<file path="src/rtl/pll_reset_sequencer.sv">
// rtl/pll_reset_sequencer.sv - PLL reset pulse, lock qualification and system reset release.
// Optional build macro PLL_SEQ_RELOCK_EN: lock loss in RUN re-runs the PLL reset sequence.
`timescale 1ns/1ps
module pll_reset_sequencer #(
  parameter int STABLE_CYCLES  = 2700,
  parameter int LOCK_TIMEOUT   = 27000,
  parameter int PLL_RST_CYCLES = 16
) (
  input  logic       clk,
  input  logic       rst_n,
  input  logic       lock,
  output logic       pll_reset,
  output logic       sys_rst_n,
  output logic       ready,
  output logic [3:0] retry_cnt,
  output logic       lock_lost
);

  localparam int RW = (PLL_RST_CYCLES > 1) ? $clog2(PLL_RST_CYCLES) : 1;
  localparam int TW = (LOCK_TIMEOUT   > 1) ? $clog2(LOCK_TIMEOUT)   : 1;
  localparam int SW = (STABLE_CYCLES  > 1) ? $clog2(STABLE_CYCLES)  : 1;

  localparam logic [RW-1:0] RST_LAST    = RW'(PLL_RST_CYCLES - 1);
  localparam logic [TW-1:0] TIMER_LAST  = TW'(LOCK_TIMEOUT - 1);
  localparam logic [SW-1:0] STABLE_LAST = SW'(STABLE_CYCLES - 1);

  typedef enum logic [1:0] {PLL_RST, WAIT_LOCK, STABLE, RUN} state_t;

  state_t          state_q, state_d;
  logic            lock_meta_q, lock_s_q;
  logic [RW-1:0]   rst_cnt_q, rst_cnt_d;
  logic [TW-1:0]   timer_q, timer_d;
  logic [SW-1:0]   stab_q, stab_d;
  logic [3:0]      retry_q, retry_d;
  logic            lost_q, lost_d;
  logic            pll_reset_q, sys_rst_n_q, ready_q;

  always_comb begin
    state_d   = state_q;
    rst_cnt_d = rst_cnt_q;
    timer_d   = timer_q;
    stab_d    = stab_q;
    retry_d   = retry_q;
    lost_d    = lost_q;
    case (state_q)
      PLL_RST: begin
        if (rst_cnt_q == RST_LAST) begin
          state_d   = WAIT_LOCK;
          rst_cnt_d = '0;
          timer_d   = '0;
        end else begin
          rst_cnt_d = rst_cnt_q + RW'(1);
        end
      end
      WAIT_LOCK: begin
        // Lock is tested before the timeout so a coincident lock is never retried.
        if (lock_s_q) begin
          state_d = STABLE;
          timer_d = '0;
          stab_d  = '0;
        end else if (timer_q == TIMER_LAST) begin
          state_d   = PLL_RST;
          rst_cnt_d = '0;
          timer_d   = '0;
          if (retry_q != 4'hF) retry_d = retry_q + 4'd1;
        end else begin
          timer_d = timer_q + TW'(1);
        end
      end
      STABLE: begin
        if (!lock_s_q) begin
          state_d = WAIT_LOCK;
          timer_d = '0;
          stab_d  = '0;
        end else if (stab_q == STABLE_LAST) begin
          state_d = RUN;
          stab_d  = '0;
        end else begin
          stab_d = stab_q + SW'(1);
        end
      end
      RUN: begin
        if (!lock_s_q) begin
          lost_d = 1'b1;
`ifdef PLL_SEQ_RELOCK_EN
          state_d   = PLL_RST;
          rst_cnt_d = '0;
`else
          state_d   = RUN;
`endif
        end
      end
      default: state_d = PLL_RST;
    endcase
  end

  // Outputs are registered from the next state so they track state_q exactly.
  always_ff @(posedge clk or negedge rst_n) begin
    if (!rst_n) begin
      state_q     <= PLL_RST;
      lock_meta_q <= 1'b0;
      lock_s_q    <= 1'b0;
      rst_cnt_q   <= '0;
      timer_q     <= '0;
      stab_q      <= '0;
      retry_q     <= 4'd0;
      lost_q      <= 1'b0;
      pll_reset_q <= 1'b1;
      sys_rst_n_q <= 1'b0;
      ready_q     <= 1'b0;
    end else begin
      state_q     <= state_d;
      lock_meta_q <= lock;
      lock_s_q    <= lock_meta_q;
      rst_cnt_q   <= rst_cnt_d;
      timer_q     <= timer_d;
      stab_q      <= stab_d;
      retry_q     <= retry_d;
      lost_q      <= lost_d;
      pll_reset_q <= (state_d == PLL_RST);
      sys_rst_n_q <= (state_d == RUN);
      ready_q     <= (state_d == RUN);
    end
  end

  assign pll_reset = pll_reset_q;
  assign sys_rst_n = sys_rst_n_q;
  assign ready     = ready_q;
  assign retry_cnt = retry_q;
  assign lock_lost = lost_q;

endmodule

</file>
<file path="config.mk">
export PLATFORM = asap7
export DESIGN_NAME = pll_reset_sequencer
export DESIGN_NICKNAME = d
export VERILOG_FILES = /design/src/rtl/pll_reset_sequencer.sv
export SDC_FILE = /design/constraint.sdc
export NUM_CORES = 1
export LEC_CHECK = 0
export BUFFER_PORTS_ARGS = -buffer_cell BUFx3_ASAP7_75t_R
export CORE_MARGIN = 1
export CORE_UTILIZATION = 35
export CORNER = BC
export DETAILED_ROUTE_END_ITERATION = 8
export PLACE_DENSITY = 0.53
export SLEW_MARGIN = 20
export SYNTH_ARGS = -nofsm -noshare
export SYNTH_HDL_FRONTEND = slang
export SYNTH_SLANG_ARGS = --single-unit
</file>
<file path="constraint.sdc">
# times in ps, capacitances in fF
create_clock -name clk -period 350 [get_ports clk]
set_clock_uncertainty 20 [all_clocks]
set_input_delay 70 -clock clk [delete_from_list [all_inputs] [get_ports clk]]
set_output_delay 70 -clock clk [all_outputs]
set_load 1 [all_outputs]
</file>
==> results of run 1 <==
## stage by stage
step / hold slack, ps / util, % / cells / worst slack [ps] / area [sq um]
finish: 11.7 / 40.7 / 365 / 82.2 / 38.9
CTS: 1.97 / 40.6 / 364 / 83.3 / 38.8
global route: 11.7 / 40.7 / 365 / 73.1 / 38.9
detailed placement: 11.5 / 39.8 / 356 / 87.6 / 38.0
global placement: 11.1 / 39.8 / 356 / 90.3 / 38.0
floorplan: 10.8 / - / 284 / 121 / 35.9
## state kept, by name, indices dropped and copies added, names as in the netlist
name         count
state_q          2
retry_cnt        4
lock_s_q         1
lock_lost        1
stab_q          12
timer_q         15
rst_cnt_q        4
lock_meta_q      1
ready            1
pll_reset        1
## cell type report
cell class | count | share of cell area (%)
Clock buffer | 7 | 1.72
Clock inverter | 1 | 0.262
Inverter | 32 | 3.60
Multi-Input combinational cell | 158 | 40.9
Sequential cell | 42 | 40.9
Tap cell | 72 | 5.40
Tie cell | 42 | 4.72
Timing Repair Buffer | 11 | 2.44
## path summary, 6_finish.rpt
path                              from           end  slack [ps]  depth (start not counted)
min                        lock_meta_q      lock_s_q          12                          1
min reg2reg                lock_meta_q      lock_s_q          12                          1
min in group asynchronous        rst_n  retry_cnt[1]          18                          1
max in group asynchronous        rst_n     pll_reset         245                          1
max reg2reg                 state_q[1]     stab_q[5]          82                          5
max                         state_q[1]     stab_q[5]          82                          5
## cells by family after synthesis
| kind of cell | Yosys count |
|---|---|
| AOI/OAI and AO/OA | 57 |
| xor gates and xnor gates | 4 |
| adders and majority gates | 1 |
| buffers and inverters | 42 |
| DFF | 42 |
| other | 1 |
| and+or+nand+nor | 96 |
## layout by cell type (no fill, tap or decap)
| master | Yosys | final |
|---|---|---|
| DFFASRHQNx1 | 42 | 42 |
| TIEHIx1 | 1 | 42 |
| INVx1 | 32 | 32 |
| OR3x1 | 23 | 23 |
| AO21x1 | 19 | 19 |
| AND3x1 | 16 | 16 |
| OAI21x1 | 15 | 15 |
| NOR2x1 | 13 | 13 |
| AOI21x1 | 10 | 10 |
| BUFx3 | 2 | 10 |
| NAND2x1 | 9 | 9 |
| OR4x1 | 8 | 8 |
| OR2x2 | 8 | 8 |
| OA21x2 | 7 | 7 |
| BUFx2 | 7 | 7 |
| AND2x2 | 6 | 6 |
| OR5x1 | 5 | 5 |
| OA211x2 | 4 | 4 |
| AND5x1 | 3 | 3 |
| AND4x1 | 2 | 2 |
| NOR3x1 | 2 | 2 |
| XOR2x2 | 2 | 2 |
| XNOR2x2 | 2 | 2 |
| AO31x2 | 1 | 1 |
| MAJx2 | 1 | 1 |
| NAND3x1 | 1 | 1 |
| AO221x1 | 1 | 1 |
| INVx5 | 0 | 1 |
| BUFx12 | 0 | 1 |
## critical path, stage by stage (launching register included)
cell and delay [ps]:
DFFASRHQNx1 76, INVx1 25, OR3x1 33, AO21x1 48, XOR2x2 37, AND2x2 14
## per-layer routing
metal  share of wire [%]  vias to the layer above
M1                     -                      892
M2                    46                     1259
M3                    48                       59
M4                   4.5                       10
M5                   1.8                        0
M6                     0                        0
M7                     0                        -
## where the power goes
part	switching (W)	internal, W	leakage, nW
combinational	0.000115	0.0000954	11.7
sequential	0.0000543	0.000163	4.42
clock	0.0000625	0.0000449	0.571
total	0.000232	0.000304	16.7
==> impl_results.md, run 1 <==
* Port Buffers at 10
* PostCTS Resize Cnt at 0
* Top cells by count, synth: DFFASRHQNx1, INVx1, OR3x1
* M4 WL post-DR at 25 microns
* Share of cells above drive strength 1 at 17.1%
* RSZ-0062 raised after global routing: no
* Total Power at 0.000536 W
* Sequential Area at 15.9 sq um
* Per-cell routed wire length at 1.53 microns
* Post-route DRC at 0
* M3 GRT Util at a little under 10%
* Clock Latency Late Sink at 42 ps
* Clock root cell: BUFx2
* Vias per cell at 6.08
* Hold Path Class: flop to flop
* Fillers at approximately 520
* Global route overflow at 0
* Synthesis Warnings at 1
* MaxCap Viol Count at 0
* RePlAce Congestion at 0.518
* Critical path class: flop to flop
* FFs w/ async S/R, synth at 100%
* Max Clk Rate at around 3700 MHz
* Hold-fix buffers, CTS at 0
* CP Data Required Time at 360 ps
* GRT M4 Usage at 1.66%
* Total GRT Usage at 5.16%
* Syn avg cell area at 0.140 sq um
* Die height at 11.9 microns
* H-tree Lvls at 2
* CORE AREA at ~96 sq um
* P&R area growth vs syn at 14.0%
* Vias at 2220
* Unique masters post-synth at 28
* Routed Antenna Nets at 0
* Drt initial violations at 43
* Startpoint Class: flop
* Cell taking the most area after synthesis: DFFASRHQNx1
* Final hold vios at 0
* M2 GRT Util at approximately an eighth
* Synth Flop Type: DFFASRHQNx1
* Crit share post-route at 76.5%
* # setup viols final at 0
* WL M3 at 268 microns
* Most common cell in the netlist: DFFASRHQNx1
* Adder-Cell Fraction of Synth Area at 0.385%
* Post-synthesis simple-gate area fraction at 26.4%
* Final slew viol count at 0
* Post-synth top area share at 46.7%
* Clock slew at reported path FFs at ~32 ps
* Period minus WS final at 268 ps
* Final net count at 295
* Gr busiest metal: M2
* Post-synthesis cell area at 34.1 sq um
* TritonCTS Buffers at 5
* DRT Pass-1 Iters at 3
* Pin count of the biggest net entering global routing at 43
* ANT cells at 0
* Crit-path max FO at 14
* Drt total wl at 560 microns
* Tightest slew margin relative to the limit at 64.9%
* Critical Path End Type: flop
* I/O pins at 11
* Run status: finished, final reports clean
* Setup bufs post-CTS at 0
* Synth top area cells: DFFASRHQNx1, OR3x1, OAI21x1
* TNS Setup at 0 ps
* Worst-margin pin slew at 112 ps
* Die width at 11.9 microns
* Largest family of logic cells by synthesized area: simple AND/OR/NAND/NOR gates
* PD cells at 13800 nW/um^2
* CTS tree: done
* Clk sink count at 42
* Flops & latches, synth at 42
* First-pass GRT wire length at 927 microns
* Rows at 36
* P_leak at 16.7 nW
* Area of the multi-input gates at 15.9 sq um
* Initial core utilization at 35.7%
* Post-Synthesis Cells at about 240
* HPWL Detailed at 392 microns
* WL M2 at 255 microns
* Xor/xnor share of the synthesized area at ~1.9%
* Worst ir drop on vdd at 0.00334 V
* Die area at around 140 sq um
* Compound-Gate Fraction of Synth Area at ~18%
* Sequential area share after synthesis at 46.7%
* Max Buffers Root-to-Sink at 2
* Number of global-route vias before repair at 1992
* Worst Path Arrival at 278 ps
No activity file was read; power rests on OpenSTA's default activity.
==> run 2, diff against run 1 <==
PLACE_DENSITY = 0.55   (was 0.53)
clock period = 220 ps   (was 350 ps; I/O delays follow)
==> run 2 against run 1 <==
  * Critical path depth increased by 1
  * Die area unchanged
  * Clock power increased by 34%
  * Non-clock buffer count increased by 36
  * Wire length increased by 9.8%
  * Sequential power increased by 35%
  * Clock-buffer cell count decreased by 1
  * Maximum frequency increased by 23%
  * Register-to-register slack got worse by 81 ps
  * Largest cell class unchanged
  * Largest power group is now combinational logic
  * Highest routed layer unchanged
==> impl_results.md, run 2 (synthesis gave the netlist of run 1 again) <==
* Post-route DRC at 0 (unchanged)
* Critical path class: flop to flop
* Worst Path Arrival at 225 ps (-53 ps)
* Period minus WS final at 218 ps (-49.5 ps)
* Max Buffers Root-to-Sink at 2 (unchanged)
* Vias per cell at 6.30 (+3.6%)
* Critical Path End Type: flop
* Leading cell types in the layout, fill and taps excluded: DFFASRHQNx1, TIEHIx1, BUFx3, INVx1, OR3x1
* # setup viols final at 0 (unchanged)
* Area of the multi-input gates at 15.9 sq um (unchanged)
* Global route overflow at 0 (unchanged)
* Top flop regs: timer_q: 15 flops, stab_q: 12 flops
* Number of global-route vias before repair at 2272 (+14%)
* CP Data Required Time at 227 ps (-133 ps)
* Run status: finished, final reports clean
* CTS tree: done
* Tightest slew margin relative to the limit at 66.5% (+1.6 points)
* Port Buffers at 10 (unchanged)
* Final slew viol count at 0 (unchanged)
* Crit-path max FO at 8 (-6)
* Initial core utilization at 35.7% (unchanged)
* P&R area growth vs syn at 23.0%
* Per-cell routed wire length at 1.53 microns (about the same)
* Routed Antenna Nets at 0 (unchanged)
* CORE AREA at 95.5 sq um (unchanged)
* PD cells at 21400 nW/um^2 (+55%)
* Max Clk Rate at 4580 MHz (+23%)
* Fillers at 497 (-5.0%)
* Die width at 11.9 microns (unchanged)
* H-tree Lvls at 2 (unchanged)
* RSZ-0062 raised after global routing: yes
* Die height at 11.9 microns (unchanged)
* Worst ir drop on vdd at 0.00477 V (+43%)
* M4 WL post-DR at 31 microns (+24%)
* Rows at 36 (unchanged)
* HPWL Detailed at 439 microns (+12%)
* Vias at 2527 (+14%)
* DRT Pass-1 Iters at 2 (-1)
* Startpoint Class: flop
* Clock Latency Late Sink at 41 ps (about the same)
* Die area at 141 sq um (unchanged)
* TritonCTS Buffers at 5 (unchanged)
* Share of cells above drive strength 1 at 26.1% (+9.1 points)
* Final net count at 331 (+12%)
* Clock slew at reported path FFs at 29 ps (-3 ps)
* I/O pins at 11 (unchanged)
* P_leak at 20.9 nW (+25%)
* Total Power at 0.000898 W (+68%)
* Worst-margin pin slew at 107 ps (-5.01 ps)
* Reg with most FFs: timer_q
* PostCTS Resize Cnt at 0 (unchanged)
* Drt initial violations at 76 (+77%)
* Sequential Area at 15.9 sq um (unchanged)
* Crit share post-route at 99.2% (+23 points)
* WL M3 at 310 microns (+16%)
* WL M2 at 262 microns (+2.7%)
* Drt total wl at 615 microns (+9.8%)
* MaxCap Viol Count at 0 (unchanged)
* Max reg flops at 15 (unchanged)
* Hold Path Class: input pin to asynchronous set/reset pin
* Clock root cell: BUFx2
* TNS Setup at 0 ps (unchanged)
* RePlAce Congestion at 0.502 (-3.0%)
* Final hold vios at 0 (unchanged)
* Pin count of the biggest net entering global routing at 43 (unchanged)
* Total GRT Usage at 5.69% (+0.54 points)
* ANT cells at 0 (unchanged)
* First-pass GRT wire length at 1030 microns (+11%)
* Clk sink count at 42 (unchanged)
run 2: changes by cell type in the layout (fill, tap and decap cells not counted):
cell / change
BUFx2: +3
BUFx3: +31
BUFx12: -1
INVx5: -1
INVx4: +1
BUFx6f: +2
INVx3: +1
run 2: power breakdown:
| group | switching [W] | leakage (nW) | total (W) | internal [W] |
|---|---|---|---|---|
| Combinational | 0.000254 | 16.1 | 0.000463 | 0.000209 |
| Sequential | 0.0000326 | 4.42 | 0.000292 | 0.000259 |
| Clock | 0.000101 | 0.375 | 0.000143 | 0.0000424 |
| Total | 0.000387 | 20.9 | 0.000898 | 0.000511 |
run 2: cell type report:
cell class / instances / area share (%)
Multi-Input combinational cell: 158 / 37.9
Tap cell: 72 / 5.01
Tie cell: 42 / 4.38
Timing Repair Buffer: 47 / 9.94
Clock buffer: 6 / 1.04
Clock inverter: 2 / 0.382
Sequential cell: 42 / 38.0
Inverter: 32 / 3.34
run 2: worst paths after layout:
path | startpoint | endpoint | slack [ps] | cells past startpoint
min in group clk | lock_meta_q | lock_s_q | 13 | 1
setup / recovery | timer_q[0] | timer_q[12] | 2 | 6
hold reg to reg | lock_meta_q | lock_s_q | 13 | 1
max in group asynchronous | rst_n | pll_reset | 127 | 2
setup reg to reg | timer_q[0] | timer_q[12] | 2 | 6
hold / removal | rst_n | stab_q[7] | 2 | 2
run 2: per-layer routing:
layer,track usage [%],vias up,part of all wire (%)
M6,0,0,0
M1,-,964,-
M5,1.36,0,1.8
M2,13.4,1465,43
M7,0,-,0
M4,1.72,10,5.0
M3,11.4,88,50
run 2: through the flow:
| step | utilization [%] | setup WS, ps | hold WS (ps) | cell area, sq um | instances |
|---|---|---|---|---|---|
| floorplan | - | -5.33 | -1.79 | 35.9 | 284 |
| global route | 43.9 | -2.72 | 6.36 | 41.9 | 401 |
| CTS | 43.4 | -1.22 | 0.577 | 41.4 | 395 |
| global placement | 42.4 | 3.89 | 11.7 | 40.5 | 383 |
| detailed placement | 42.4 | 0.869 | 11.4 | 40.5 | 383 |
| finish | 43.9 | 1.66 | 2.00 | 41.9 | 401 |
run 2: worst max-delay path: stages (launching register included):
cell	delay [ps]
DFFASRHQNx1	46
BUFx3	21
OR4x1	30
OR3x1	25
OR4x1	32
OR3x1	25
OAI21x1	6
run 2: what timing repair did:
item / CTS / global route
hold endpoints to repair: 42 / 1
hold buffers: 3 / 1
pin swaps: 3 / 2
endpoints found under the setup margin: 2 / 8
setup buffers: 1 / 5
==> run 3, diff against run 2 <==
CORE_ASPECT_RATIO = 1.4   (was default)
CORE_UTILIZATION = 50   (was 35)
MAX_ROUTING_LAYER = M5   (was default)
PLACE_DENSITY = 0.73   (was 0.55)
==> run 3 against run 2 <==
  * Wire length is 8.1% lower
  * Combinational power is 4% higher
  * Clock power is 9.8% lower
  * Sequential power hardly changed
  * Worst hold slack better by 3.1 ps
  * Design area is 0.28% higher
  * Die area is 25% lower
  * Sequential share of layout area is 0.11 points lower
  * Core utilization is 20 points higher
  * Register-to-register slack hardly changed
==> impl_results.md, run 3 (synthesis gave the netlist of run 1 again) <==
* Vias per cell at 6.01 (-4.6%)
* Clk sink count at 42 (unchanged)
* Run status: finished, final reports clean
* Net Sw Frac at 41.9% (-1.3 points)
* Startpoint Class: flop
* Hold Path Class: input pin to flop
* # placed instances at 381 (-0.52%)
* Number of global-route vias before repair at 2344 (+3.2%)
* Rows at 35 (-2.8%)
* WL M3 at 316 microns (+1.9%)
* Die height at 11.8 microns (-0.83%)
* Critical Path End Type: flop
* Clock slew at reported path FFs at 24 ps (-5 ps)
* Worst Path Arrival at 225 ps (about the same)
* PD cells at 21500 nW/um^2 (+0.30%)
* MaxCap Viol Count at 0 (unchanged)
* Clock Latency Late Sink at 39 ps (-2 ps)
* Tightest slew margin relative to the limit at 77.4% (+11 points)
* Worst r2r path cells at 5 (-1)
* Share of cells above drive strength 1 at 26.1% (unchanged)
* Total GRT Usage at 9.20% (+3.5 points)
* Worst-margin pin slew at 72.3 ps (-35.0 ps)
* Routed Antenna Nets at 0 (unchanged)
* Final hold vios at 0 (unchanged)
* CORE AREA at 65.3 sq um (-32%)
* Pin count of the biggest net entering global routing at 32 (-26%)
* Final net count at 332 (+0.30%)
* Top flop regs: timer_q: 15 flops, stab_q: 12 flops
* Cells on Worst Hold Path at 3
* Max Clk Rate at 4600 MHz (+0.40%)
* Seq pwr share at 32.5% (about the same)
* Clock power frac at 14.3% (-1.6 points)
* P&R area growth vs syn at 23.3%
* Per-cell routed wire length at 1.42 microns (-7.7%)
* Int Power at 0.000525 W (+2.8%)
* H-tree Lvls at 2 (unchanged)
* Die area at 106 sq um (-25%)
* Initial core utilization at 52.2% (+17 points)
* Psw at 0.000378 W (-2.4%)
* Drt initial violations at 50 (-34%)
* Port Buffers at 10 (unchanged)
* Setup ws final at 2.53 ps (+0.869 ps)
* Max reg flops at 15 (unchanged)
* Leading cell types in the layout, fill and taps excluded: DFFASRHQNx1, TIEHIx1, BUFx3, INVx1, OR3x1
* Combinational power share at 53.3% (+1.8 points)
* M4 WL post-DR at 30 microns (-3.2%)
* Post-route DRC at 0 (unchanged)
* Critical path class: flop to flop
* Clock root cell: BUFx2
* # setup viols final at 0 (unchanged)
* RSZ-0062 raised after global routing: yes
* Worst ir drop on vdd at 0.00495 V (+3.7%)
* Drt total wl at 565 microns (-8.1%)
* RePlAce Congestion at 0.554 (+10%)
* I/O pins at 11 (unchanged)
* Period minus WS final at 217 ps (-0.869 ps)
* Final slew viol count at 0 (unchanged)
* CTS tree: done
* DRT Pass-1 Iters at 3 (+1)
* Die width at 8.98 microns (-24%)
* Crit-path max FO at 4 (-4)
* TritonCTS Buffers at 5 (unchanged)
* PostCTS Resize Cnt at 0 (unchanged)
* CP Data Required Time at 227 ps (about the same)
* Max Buffers Root-to-Sink at 2 (unchanged)
* HPWL Detailed at 424 microns (-3.3%)
* Reg with most FFs: timer_q
* Worst slack at placement at 4.67 ps (+3.80 ps)
* First-pass GRT wire length at 972 microns (-5.7%)
* Crit share post-route at 98.8% (-0.40 points)
* WL M2 at 206 microns (-21%)
* Final Non-Filler Cells at 399 (-0.50%)
* Vias at 2399 (-5.1%)
* ANT cells at 0 (unchanged)
* P_leak at 21.1 nW (+1.2%)
* Global route overflow at 0 (unchanged)
-- run 3: cell count changes in the layout (fill, tap and decap cells not counted) --
cell and change:
BUFx3 -2, BUFx2 +1, INVx4 -1, BUFx6f +3
INVx3 -1
-- run 3: final timing paths --
path                              from      endpoint  slack, ps
setup / recovery            timer_q[5]  retry_cnt[2]          3
min in group asynchronous        rst_n   timer_q[14]         12
setup reg to reg            timer_q[5]  retry_cnt[2]          3
hold reg to reg            lock_meta_q      lock_s_q          9
hold / removal                    lock   lock_meta_q          5
max in group asynchronous        rst_n     stab_q[7]        109
-- run 3: layout make-up --
cell class | count | area (sq um)
clock buffer | 7 | 0.510
fill | 348 | 23.3
inverter | 32 | 1.40
multi-input combinational | 158 | 15.9
sequential | 42 | 15.9
tap | 70 | 2.04
tie | 42 | 1.84
timing repair buffer | 48 | 4.43
-- run 3: per-stage QoR --
stage	utilization [%]	total power (W)	instance area, sq um	hold WS (ps)	TNS, ps
after detailed placement	62.1	0.000760	40.6	13.1	0
after global placement	62.1	0.000755	40.6	13.5	0
after CTS	63.2	0.000887	41.3	1.37	0
final	64.4	0.000903	42.0	5.13	0
after floorplan	-	0.000662	35.9	-1.79	-10.5
after global routing	64.4	0.000938	42.0	2.41	-6.22
-- run 3: layer usage --
layer  share of wire [%]  vias to the layer above  GRT usage (%)
M2                    36                     1352           14.2
M5                   2.3                        0           1.94
M4                   5.3                       11           1.68
M3                    56                       71           16.1
M7                     0                        -              -
M6                     0                        0              -
M1                     -                      965              -
-- run 3: critical path, cell delays in order (launching register included) --
cell	delay (ps)
DFFASRHQNx1	46
OR5x1	38
OR5x1	32
OR4x1	36
NOR2x1	12
XNOR2x2	22
-- run 3: power groups by stage --
stage	combinational, W	sequential [W]	clock [W]
3_3_place_gp	0.000454	0.000301	0
2_1_floorplan	0.000355	0.000307	0
5_1_grt	0.000502	0.000297	0.000138
4_1_cts	0.000461	0.000295	0.000131
6_report	0.000481	0.000293	0.000129
3_5_place_dp	0.000458	0.000302	0
-- run 3: repair_timing --
item / in CTS / in global routing
hold buffers: 3 / 1
hold endpoints to repair: 30 / 3
setup endpoints to repair: 0 / 8
setup buffers: 0 / 7
